`src/rtl/bec_seq_p.sv`:
```
// bec_seq_p: falling-edge channel issue sequencer with per-beat ack timeout and error hold.
// Define BEC_SEQ_ACT_MON_EN to enable the saturating activation counter and alarm.
module bec_seq_p #(
  parameter int NCH    = 4,
  parameter int TMO    = 15,
  parameter int CNT_W  = 8,
  parameter int THRESH = 5
) (
  input  logic             clk,
  input  logic             rst,
  input  logic             start,
  input  logic [3:0]       ch_sel,
  input  logic [1:0]       mode,
  input  logic [NCH-1:0]   ack,
  input  logic             clr,
  output logic [NCH-1:0]   issue,
  output logic             busy,
  output logic             done,
  output logic             err,
  output logic [CNT_W-1:0] act_cnt,
  output logic             act_alarm
);
  localparam logic [2:0] IDLE   = 3'd0;
  localparam logic [2:0] ISSUE  = 3'd1;
  localparam logic [2:0] WAIT   = 3'd2;
  localparam logic [2:0] FINISH = 3'd3;
  localparam logic [2:0] ERROR  = 3'd4;
  localparam logic [4:0] NCH_V  = 5'(NCH);
  localparam logic [7:0] TMO_V  = 8'(TMO);
  logic [2:0]     state, nxt;
  logic [7:0]     tmr;
  logic [1:0]     beat, mode_q;
  logic [3:0]     ch_q;
  logic [NCH-1:0] sel_oh;
  logic           ack_hit;
  assign sel_oh  = NCH'(1) << ch_q;
  assign ack_hit = |(ack & sel_oh);
  always_ff @(negedge clk or negedge rst)
    if (!rst) state <= IDLE;
    else      state <= nxt;
  always_comb begin
    nxt = IDLE;
    case (state)
      IDLE:    nxt = !start ? IDLE : ({1'b0, ch_sel} < NCH_V) ? ISSUE : ERROR;
      ISSUE:   nxt = WAIT;
      // ack wins over an expiring timer in the same cycle
      WAIT:    nxt = ack_hit ? FINISH : (tmr <= 8'd1) ? ERROR : WAIT;
      FINISH:  nxt = (beat < mode_q) ? ISSUE : IDLE;
      ERROR:   nxt = clr ? IDLE : ERROR;
      default: nxt = IDLE;
    endcase
  end
  always_comb begin
    issue = (state == ISSUE) ? sel_oh : '0;
    busy  = state != IDLE;
    done  = state == FINISH;
    err   = state == ERROR;
  end
  always_ff @(negedge clk or negedge rst)
    if (!rst) begin
      tmr    <= '0;
      beat   <= '0;
      ch_q   <= '0;
      mode_q <= '0;
    end else begin
      if (state == IDLE && start) begin
        ch_q   <= ch_sel;
        mode_q <= mode;
        beat   <= '0;
      end
      if (state == ISSUE) tmr <= TMO_V;
      else if (state == WAIT && !ack_hit) tmr <= tmr - 8'd1;
      if (state == FINISH && beat < mode_q) beat <= beat + 2'd1;
    end
`ifdef BEC_SEQ_ACT_MON_EN
  logic [CNT_W-1:0] cnt;
  always_ff @(negedge clk or negedge rst)
    if (!rst) cnt <= '0;
    else if (state == WAIT && nxt == FINISH && cnt != '1) cnt <= cnt + CNT_W'(1);
  assign act_cnt   = cnt;
  assign act_alarm = 32'(cnt) >= 32'(THRESH);
`else
  assign act_cnt   = '0;
  assign act_alarm = 1'b0;
`endif
endmodule

```
`config.mk`:
```
export PLATFORM = asap7
export DESIGN_NAME = bec_seq_p
export DESIGN_NICKNAME = d
export VERILOG_FILES = /design/src/rtl/bec_seq_p.sv
export SDC_FILE = /design/constraint.sdc
export NUM_CORES = 1
export LEC_CHECK = 0
export ABC_CLOCK_PERIOD_IN_PS = 163
export BUFFER_PORTS_ARGS = -buffer_cell BUFx2_ASAP7_75t_R
export CAP_MARGIN = 10
export CORE_ASPECT_RATIO = 1.75
export CORE_UTILIZATION = 49
export CORNER = BC
export DETAILED_ROUTE_END_ITERATION = 10
export HOLD_SLACK_MARGIN = 15.0
export PLACE_DENSITY = 0.82
export SYNTH_ARGS = -nofsm -noshare
export SYNTH_HDL_FRONTEND = slang
export SYNTH_SLANG_ARGS = --single-unit
```
`constraint.sdc`:
```
# times in ps, capacitances in fF
create_clock -name clk -period 163 [get_ports clk]
set_input_delay 32.6 -clock clk [delete_from_list [all_inputs] [get_ports clk]]
set_output_delay 32.6 -clock clk [all_outputs]
set_load 5 [all_outputs]
```
==> results of run 1 <==
[power by group]
group,switching (mW),internal [mW]
logic,0.331,0.412
clock network,0.118,0.0559
registers,0.0597,0.261
[routing by layer]
layer	share of wire [%]	wire, µm	vias to the layer above
M5	4.2	19	0
M1	-	-	598
M4	10	47	27
M7	0	0	-
M6	0	0	0
M2	26	118	843
M3	59	271	108
[worst max-delay path, cell delays in order, from the launching register on]
cell         delay, ps
DFFASRHQNx1         53
AND3x4              29
AND5x2              26
BUFx6f              15
[registers in the layout, indices dropped and copies added, names as in the netlist]
signal,count
tmr,8
ch_q,4
state,3
beat,2
mode_q,2
[worst max path at each step]
stage	slack, ps	end	from
after global placement	-88	tmr[2]	ack[2]
after detailed placement	-92	tmr[2]	ack[2]
after CTS	-121	issue[0]	state[2]
after global routing	-128	issue[0]	state[2]
final	-124	issue[0]	state[1]
after floorplan	-69	issue[0]	state[0]
[layout by cell type, fill, tap and decap left out, types with 4 or more instances in the layout]
cell type	netlist	layout
DFFASRHQNx1	19	19
OR3x1	4	4
AND3x1	9	5
AO21x2	3	5
BUFx3	1	30
AND5x2	0	4
OA21x2	10	10
TIEHIx1	1	19
BUFx6f	1	17
TIELOx1	1	9
INVx1	14	30
NOR2x1	4	4
BUFx2	9	14
OAI21x1	5	5
NAND2x1	8	7
[timing repair]
action	in CTS	in global routing
hold buffers	0	0
setup buffers	10	7
gates cloned	1	0
pin swaps	16	8
resized for setup	40	8
setup endpoints to repair	25	26
[area by class of cell]
class,instances,area (µm²),share of cell area (%)
multi-input cells,81,9.70,35.2
flip-flops and latches,19,7.20,26.1
repair buffers,58,5.90,21.4
well taps,56,1.63,5.93
tie cells,28,1.22,4.44
clock inverters,20,0.904,3.28
inverters,15,0.773,2.80
clock buffers,3,0.219,0.794
[cell families after synthesis]
kind of cell	share of synthesized area, %
flops	42.1
compound gates	21.1
xor+xnor	0.937
fa+ha+maj	0.767
simple gates	25.0
other cells	0.511
buf+inv	9.54
[per-stage QoR]
stage          area [µm²]  setup TNS [ps]  instances  util [%]  hold WS, ps
3_5_place_dp         23.6           -1588        243      70.6         38.7
5_1_grt              27.6           -1443        280      82.3         40.6
6_report             27.6           -1347        280      82.3         38.9
4_1_cts              26.8           -1165        275      80.1         38.9
2_1_floorplan        19.4           -1142        154         -         36.9
3_3_place_gp         23.6           -1549        243      70.6         37.7
==> out/qor.csv, run 1 <==
metric,value,unit
outcome,finished with violations,
violations,setup timing,
cts-buffers-inserted,3,
area_delta_synth_final,61.0,%
vias,1576,
final_hold_viol_count,0,
use_m3,21.0,%
grt-ovfl-total,0,
setup_viol,26,
busiest_layer,M3,
via_per_inst,5.63,
grt_use_total,8.90,%
finish.net_count,239,
synthFlopType,DFFASRHQNx1,
end_kind,output port,
min_from,beat[1],
grt_pass1_vias,1618,
synth.largest_area_cell,DFFASRHQNx1,
crit_fanout,5,
rr_worst_depth,9,
grt_start_max_net_pins,20,
critPathArrivalTime,254,ps
peakVddDrop,12800,µV
first_pass_iters,4,
skew,5.75,ps
yosysSeqAreaShare,42.1,%
yosys-top-cells-count,"DFFASRHQNx1 (19), INVx1 (14), OA21x2 (10)",
clockBufferDepth,2,
crit_path_start_kind,flip-flop,
wl_per_cell,1.63,µm
cts.clk_slew.worst_paths,12,ps
synth_top_cell_area_share,42.1,%
nFillCells,132,
chipHeight,9.82,µm
postSynthCellCount,128,
cts_max_level,1,
die-area,63.5,µm²
num_antenna_cells,0,
r2r_start,state[2],
fp.coreArea,33.5,µm²
m4_usage,4.49,%
reg2reg_setup_slack,-56,ps
whs_endpoint,beat[1],
place.gp.congestion,0.555,
clk_latency,47,ps
cts_root_buffer,BUFx2,
numPortBuffers,20,
drive_gt1_share,49.1,%
max_cap_viol_count,0,
tightest_slew,60.8,ps
r2r-end,tmr[2],
p_leak,16.8,nW
maxSlewViolCount,0,
async_flop_share,100,%
critPathKind,flip-flop to output port,
yosys_warnings,1,
cts_tree,done,
hold-path-cell-count,1,
postSynthAreaPerCell,0.134,µm²
drt-total-wl,457,µm
initial_utilization,51.1,%
io_pins,30,
post-synth-top-count-cell,DFFASRHQNx1,
fin_ws,-124,ps
ys_ff_latch,19,
rows,28,
ant_nets,0,
cp_data_required_time,130,ps
relSlewSlack,81.0,%
place_hpwl,298,µm
synth_area_leaders,"DFFASRHQNx1 (42%), OA21x2 (6.0%), AND3x1 (4.6%), NAND2x1 (4.1%), BUFx2 (3.8%)",
cts_sinks,19,
syn_area,17.1,µm²
grt_use_m2,13.8,%
drt_iter0_drc,26,
total_power,1.24,mW
drc_errors,0,
power.density,44900,nW/µm²
synth.distinct_cells,32,
grt_pass1_wl,722,µm
hp-class,flip-flop to flip-flop,
dp_slack,-91.6,ps
die_w,6.47,µm
rsz0062_at_grt,true,
(Power assumes the default switching activity.)
==> inputs of run 2 (changes only) <==
--- a/config.mk
+++ b/config.mk
@@ -9,11 +9,11 @@
 export BUFFER_PORTS_ARGS = -buffer_cell BUFx2_ASAP7_75t_R
 export CAP_MARGIN = 10
 export CORE_ASPECT_RATIO = 1.75
-export CORE_UTILIZATION = 49
+export CORE_UTILIZATION = 30
 export CORNER = BC
 export DETAILED_ROUTE_END_ITERATION = 10
 export HOLD_SLACK_MARGIN = 15.0
-export PLACE_DENSITY = 0.82
+export PLACE_DENSITY = 0.58
 export SYNTH_ARGS = -nofsm -noshare
 export SYNTH_HDL_FRONTEND = slang
 export SYNTH_SLANG_ARGS = --single-unit
==> run 2 against run 1 <==
The flow still finishes with violations (setup timing). Non-clock buffer count rose by 2. Worst setup slack improved by 5.3 ps. Clock skew fell by 0.88 ps. Register-to-register slack improved by 18 ps. Sequential power rose by 3%. Flip-flop and latch count did not move. Hold slack improved by 0.74 ps. Combinational power fell by 4.4%. Routed wire length fell by 9.4%. First-iteration DRC count fell by 12%.
==> out/qor.csv, run 2 (synthesis gave the netlist of run 1 again) <==
metric,value,unit,change
outcome,finished with violations,,
violations,setup timing,,
grt_use_total,5.72,%,-3.2 points
mostFrequentLayoutCell,BUFx3,,
grt_use_m2,8.66,%,-5.2 points
cpPeakStageDelay,52,ps,about the same
ant_nets,0,,unchanged
crit_chain,AND3x4 > AND5x2 > BUFx6f,,
num_antenna_cells,0,,unchanged
via_per_inst,5.03,,-11%
chipHeight,12.0,µm,+22%
end_kind,output port,,
grt-ovfl-total,0,,unchanged
skew,4.87,ps,-0.882 ps
grt_start_max_net_pins,20,,unchanged
fp.coreArea,55.1,µm²,+65%
die-area,92.4,µm²,+46%
place_hpwl,330,µm,+11%
hold-path-cell-count,1,,unchanged
cts_max_level,1,,unchanged
cts_sinks,19,,unchanged
grt_pass1_wl,702,µm,-2.8%
largest_register_ffs,8,,unchanged
largest-register,tmr,,
critPathArrivalTime,249,ps,-5 ps
cpLargestDelayFamily,simple AND/OR/NAND/NOR gates,,
cpMaxStageDelayCell,DFFASRHQNx1,,
p_int,0.711,mW,-2.4%
p_leak,16.7,nW,-0.76%
fin_ws,-119,ps,+5.29 ps
busiest_layer,M3,,
place.gp.congestion,0.527,,-5.2%
cts_root_buffer,BUFx2,,
power_switching,0.486,mW,-4.4%
combPwrFrac,59.2,%,-0.8 points
layout_common_cells,"BUFx3 (34), INVx1 (31), DFFASRHQNx1 (19), TIEHIx1 (19), BUFx6f (15)",,
drc_errors,0,,unchanged
rows,36,,+29%
clockPowerShare,13.2,%,-0.9 points
drive_gt1_share,48.2,%,-0.88 points
finish.net_count,241,,+0.84%
dpl_cell_area,24.7,µm²,+4.4%
power.density,42800,nW/µm²,-4.8%
critPathKind,flip-flop to output port,,
cts-buffers-inserted,3,,unchanged
final_hold_viol_count,0,,unchanged
setup_viol,26,,unchanged
first_pass_iters,2,,-2
seq_power_share,27.6,%,+1.7 points
clockBufferDepth,2,,unchanged
cts.clk_slew.worst_paths,10,ps,about the same
reg.largest.list,"tmr x8, ch_q x4, state x3",,
netSwitchingFraction,40.6,%,-0.52 points
numPortBuffers,20,,unchanged
worst-path-buf-inv,1,,unchanged
crit_fanout,5,,unchanged
crit_path_start_kind,flip-flop,,
dp_slack,-88.3,ps,+3.37 ps
grt_pass1_vias,1606,,-0.74%
finalInstanceArea,28.0,µm²,+1.6%
rsz0062_at_grt,true,,
io_pins,30,,unchanged
max_cap_viol_count,0,,unchanged
die_w,7.71,µm,+19%
tightest_slew,63.1,ps,+2.31 ps
hp-class,flip-flop to flip-flop,,
cts_tree,done,,
use_m3,13.8,%,-7.2 points
vias,1499,,-4.9%
drt_iter0_drc,23,,-12%
area_delta_synth_final,63.6,%,
peakVddDrop,12500,µV,-2.7%
cp_data_required_time,130,ps,about the same
wl_per_cell,1.39,µm,-15%
relSlewSlack,80.3,%,-0.72 points
maxSlewViolCount,0,,unchanged
rr_worst_depth,8,,-1
initial_utilization,31.1,%,-20 points
m4_usage,2.48,%,-2.0 points
clk_latency,45,ps,-2 ps
postCtsHoldBufs,0,,unchanged
fin_util,50.8,%,-31 points
drt-total-wl,414,µm,-9.4%
cp.depth,3,,unchanged
-- run 2: power by group through the flow --
stage | combinational [mW] | clock [mW] | sequential [mW]
6_report | 0.709 | 0.159 | 0.330
3_5_place_dp | 0.588 | 0.0366 | 0.335
4_1_cts | 0.675 | 0.161 | 0.331
2_1_floorplan | 0.369 | 0.0366 | 0.356
5_1_grt | 0.735 | 0.177 | 0.336
3_3_place_gp | 0.582 | 0.0366 | 0.332
-- run 2: through the flow --
stage               hold WS [ps]  cells  TNS [ps]  total power, mW
floorplan                   36.9    154     -1142            0.761
detailed placement          39.6    265     -1627            0.959
global route                41.7    298     -1361             1.25
global placement            37.9    265     -1594            0.951
finish                      39.7    298     -1224             1.20
CTS                         39.7    294     -1238             1.17
-- run 2: what timing repair did --
| action | 4_1_cts | 5_1_grt |
|---|---|---|
| resized for setup | 35 | 8 |
| setup buffers | 6 | 6 |
| setup endpoints to repair | 26 | 26 |
| pin swaps | 18 | 9 |
| gates cloned | 1 | 0 |
-- run 2: metal layers --
| layer | part of all wire, % | wire, µm | vias up |
|---|---|---|---|
| M1 | - | - | 602 |
| M2 | 26 | 109 | 795 |
| M3 | 61 | 252 | 69 |
| M4 | 7.5 | 31 | 33 |
| M5 | 4.8 | 20 | 0 |
| M6 | 0 | 0 | 0 |
| M7 | 0 | 0 | - |
-- run 2: final timing paths --
check | startpoint | endpoint | slack (ps)
min | beat[1] | beat[1] | 40
max reg2reg | state[2] | tmr[1] | -38
min in group asynchronous | rst | tmr[2] | 77
min reg2reg | beat[1] | beat[1] | 40
max | state[1] | issue[0] | -119
max in group asynchronous | rst | mode_q[1] | 70
-- run 2: area by class of cell --
type / count / area, µm²
Inverter: 15 / 0.773
Clock inverter: 20 / 0.875
Clock buffer: 3 / 0.219
Tap cell: 72 / 2.10
Fill cell: 302 / 27.1
Tie cell: 28 / 1.22
Sequential cell: 19 / 7.20
Multi-Input combinational cell: 81 / 9.65
Timing Repair Buffer: 60 / 5.96
==> inputs of run 3 (changes only) <==
--- a/config.mk
+++ b/config.mk
@@ -8,7 +8,6 @@
 export ABC_CLOCK_PERIOD_IN_PS = 163
 export BUFFER_PORTS_ARGS = -buffer_cell BUFx2_ASAP7_75t_R
 export CAP_MARGIN = 10
-export CORE_ASPECT_RATIO = 1.75
 export CORE_UTILIZATION = 30
 export CORNER = BC
 export DETAILED_ROUTE_END_ITERATION = 10
==> run 3 against run 2 <==
The run still ends with setup timing unresolved. Sequential power fell by 1%. Critical path type unchanged. Register-to-register slack improved by 2 ps. Die area fell by 1.3%. Cell area fell by 1.8%. Count of clock-buffer cells in the layout did not move. Clock power barely moved. Worst setup slack improved by 2.5 ps. First-iteration DRC count fell by 17%.
==> out/qor.csv, run 3 (synthesis gave the netlist of run 1 again) <==
metric,value,unit,change
whs,38.5,ps,-1.14 ps
final_hold_viol_count,0,,unchanged
initial_utilization,31.3,%,+0.22 points
dr_wl_m3,200,µm,-21%
reg.largest.list,"tmr x8, ch_q x4, state x3",,
violations,setup timing,,
ant_nets,0,,unchanged
num_antenna_cells,0,,unchanged
finalInstanceArea,27.5,µm²,-1.8%
nFillCells,302,,unchanged
wl_m2,124,µm,+14%
area_delta_synth_final,60.7,%,
crit_fanout,4,,-1
clk_latency,46,ps,about the same
multi_input_area,9.56,µm²,-0.91%
cts-buffers-inserted,3,,unchanged
grt_pass1_wl,640,µm,-8.8%
wl_per_cell,1.36,µm,-2.3%
critPathArrivalTime,247,ps,-2 ps
drc_errors,0,,unchanged
hp-class,flip-flop to flip-flop,,
cp_data_required_time,130,ps,about the same
grt_pass1_vias,1604,,-0.12%
die_w,9.55,µm,+24%
drt-total-wl,380,µm,-8.2%
peakVddDrop,6130,µV,-51%
tightest_slew,63.4,ps,+0.258 ps
clockBufferDepth,2,,unchanged
postCtsHoldBufs,0,,unchanged
grt-ovfl-total,0,,unchanged
skew,5.25,ps,+0.379 ps
power.density,43500,nW/µm²,+1.8%
drt_iter0_drc,19,,-17%
fin_ws,-116,ps,+2.45 ps
place.gp.congestion,0.504,,-4.2%
dpl_cell_area,24.2,µm²,-2.1%
largest_register_ffs,8,,unchanged
route.m4.wl,35,µm,+13%
fp.coreArea,54.7,µm²,-0.71%
cts_root_buffer,BUFx2,,
regArea,7.20,µm²,unchanged
end_kind,output port,,
chipHeight,9.55,µm,-20%
tns,-1182,ps,+42.0 ps
place_hpwl,300,µm,-9.2%
p_leak,17.0,nW,+1.8%
outcome,finished with violations,,
max_cap_viol_count,0,,unchanged
finish.net_count,241,,unchanged
total_power,1.20,mW,about the same
rows,27,,-25%
vias,1475,,-1.6%
io_pins,30,,unchanged
mostFrequentLayoutCell,BUFx3,,
fin_util,50.3,%,-0.54 points
rsz0062_at_grt,true,,
cts_tree,done,,
setup_viol,25,,-3.8%
instances_no_fill,280,,-6.0%
die-area,91.3,µm²,-1.3%
cts_max_level,1,,unchanged
critPathKind,flip-flop to output port,,
relSlewSlack,80.2,%,-0.081 points
numPortBuffers,20,,unchanged
place_inst,247,,-6.8%
crit_path_start_kind,flip-flop,,
grt_start_max_net_pins,20,,unchanged
largest-register,tmr,,
via_per_inst,5.27,,+4.7%
maxSlewViolCount,0,,unchanged
cts.clk_slew.worst_paths,10,ps,about the same
grt_use_total,5.58,%,-0.14 points
drive_gt1_share,48.2,%,unchanged
first_pass_iters,3,,+1
dp_slack,-88.9,ps,-0.586 ps
cts_sinks,19,,unchanged
layout_common_cells,"BUFx3 (32), INVx1 (31), DFFASRHQNx1 (19), TIEHIx1 (19), BUFx6f (17)",,
-- run 3: changes by cell type in the layout (fill, tap and decap cells not counted) --
cell	before	now
AO21x1	5	3
AO21x2	3	5
BUFx3	34	32
BUFx6f	15	17
NAND2x1	5	7
NAND2x2	4	2
-- run 3: what timing repair did --
item,4_1_cts,5_1_grt
setup endpoints to repair,26,26
resized for setup,37,7
setup buffers,8,3
cloned,1,0
pin swaps,18,6
-- run 3: final timing paths --
path	startpoint	to	slack (ps)	depth (start not counted)
max reg2reg	state[2]	tmr[1]	-35	8
max	state[0]	done	-116	4
min reg2reg	beat[1]	beat[1]	39	1
min in group asynchronous	rst	tmr[5]	76	1
min	beat[1]	beat[1]	39	1
max in group asynchronous	rst	beat[1]	70	1
-- run 3: area by class of cell --
cell class	count	area share, %
inverters	15	2.81
clock buffers	3	0.795
multi-input cells	81	34.8
flip-flops and latches	19	26.2
repair buffers	60	22.1
tie cells	28	4.45
clock inverters	20	3.18
well taps	54	5.72
-- run 3: worst max-delay path: stages (launching register included) --
cell and delay (ps):
DFFASRHQNx1 46, BUFx3 20, OR3x4 34, INVx4 6, BUFx6f 13
-- run 3: layer usage --
metal | global-route usage, % | vias up | share of wire (%)
M7 | 0 | - | 0
M6 | 0 | 0 | 0
M5 | 2.64 | 0 | 5.0
M4 | 2.99 | 27 | 9.2
M3 | 12.3 | 74 | 53
M2 | 9.22 | 772 | 33
M1 | - | 602 | -
-- run 3: power by group --
group / total [mW] / internal (mW) / switching (mW)
Sequential: 0.326 / 0.262 / 0.0644
Clock: 0.162 / 0.0533 / 0.109
Combinational: 0.710 / 0.402 / 0.308
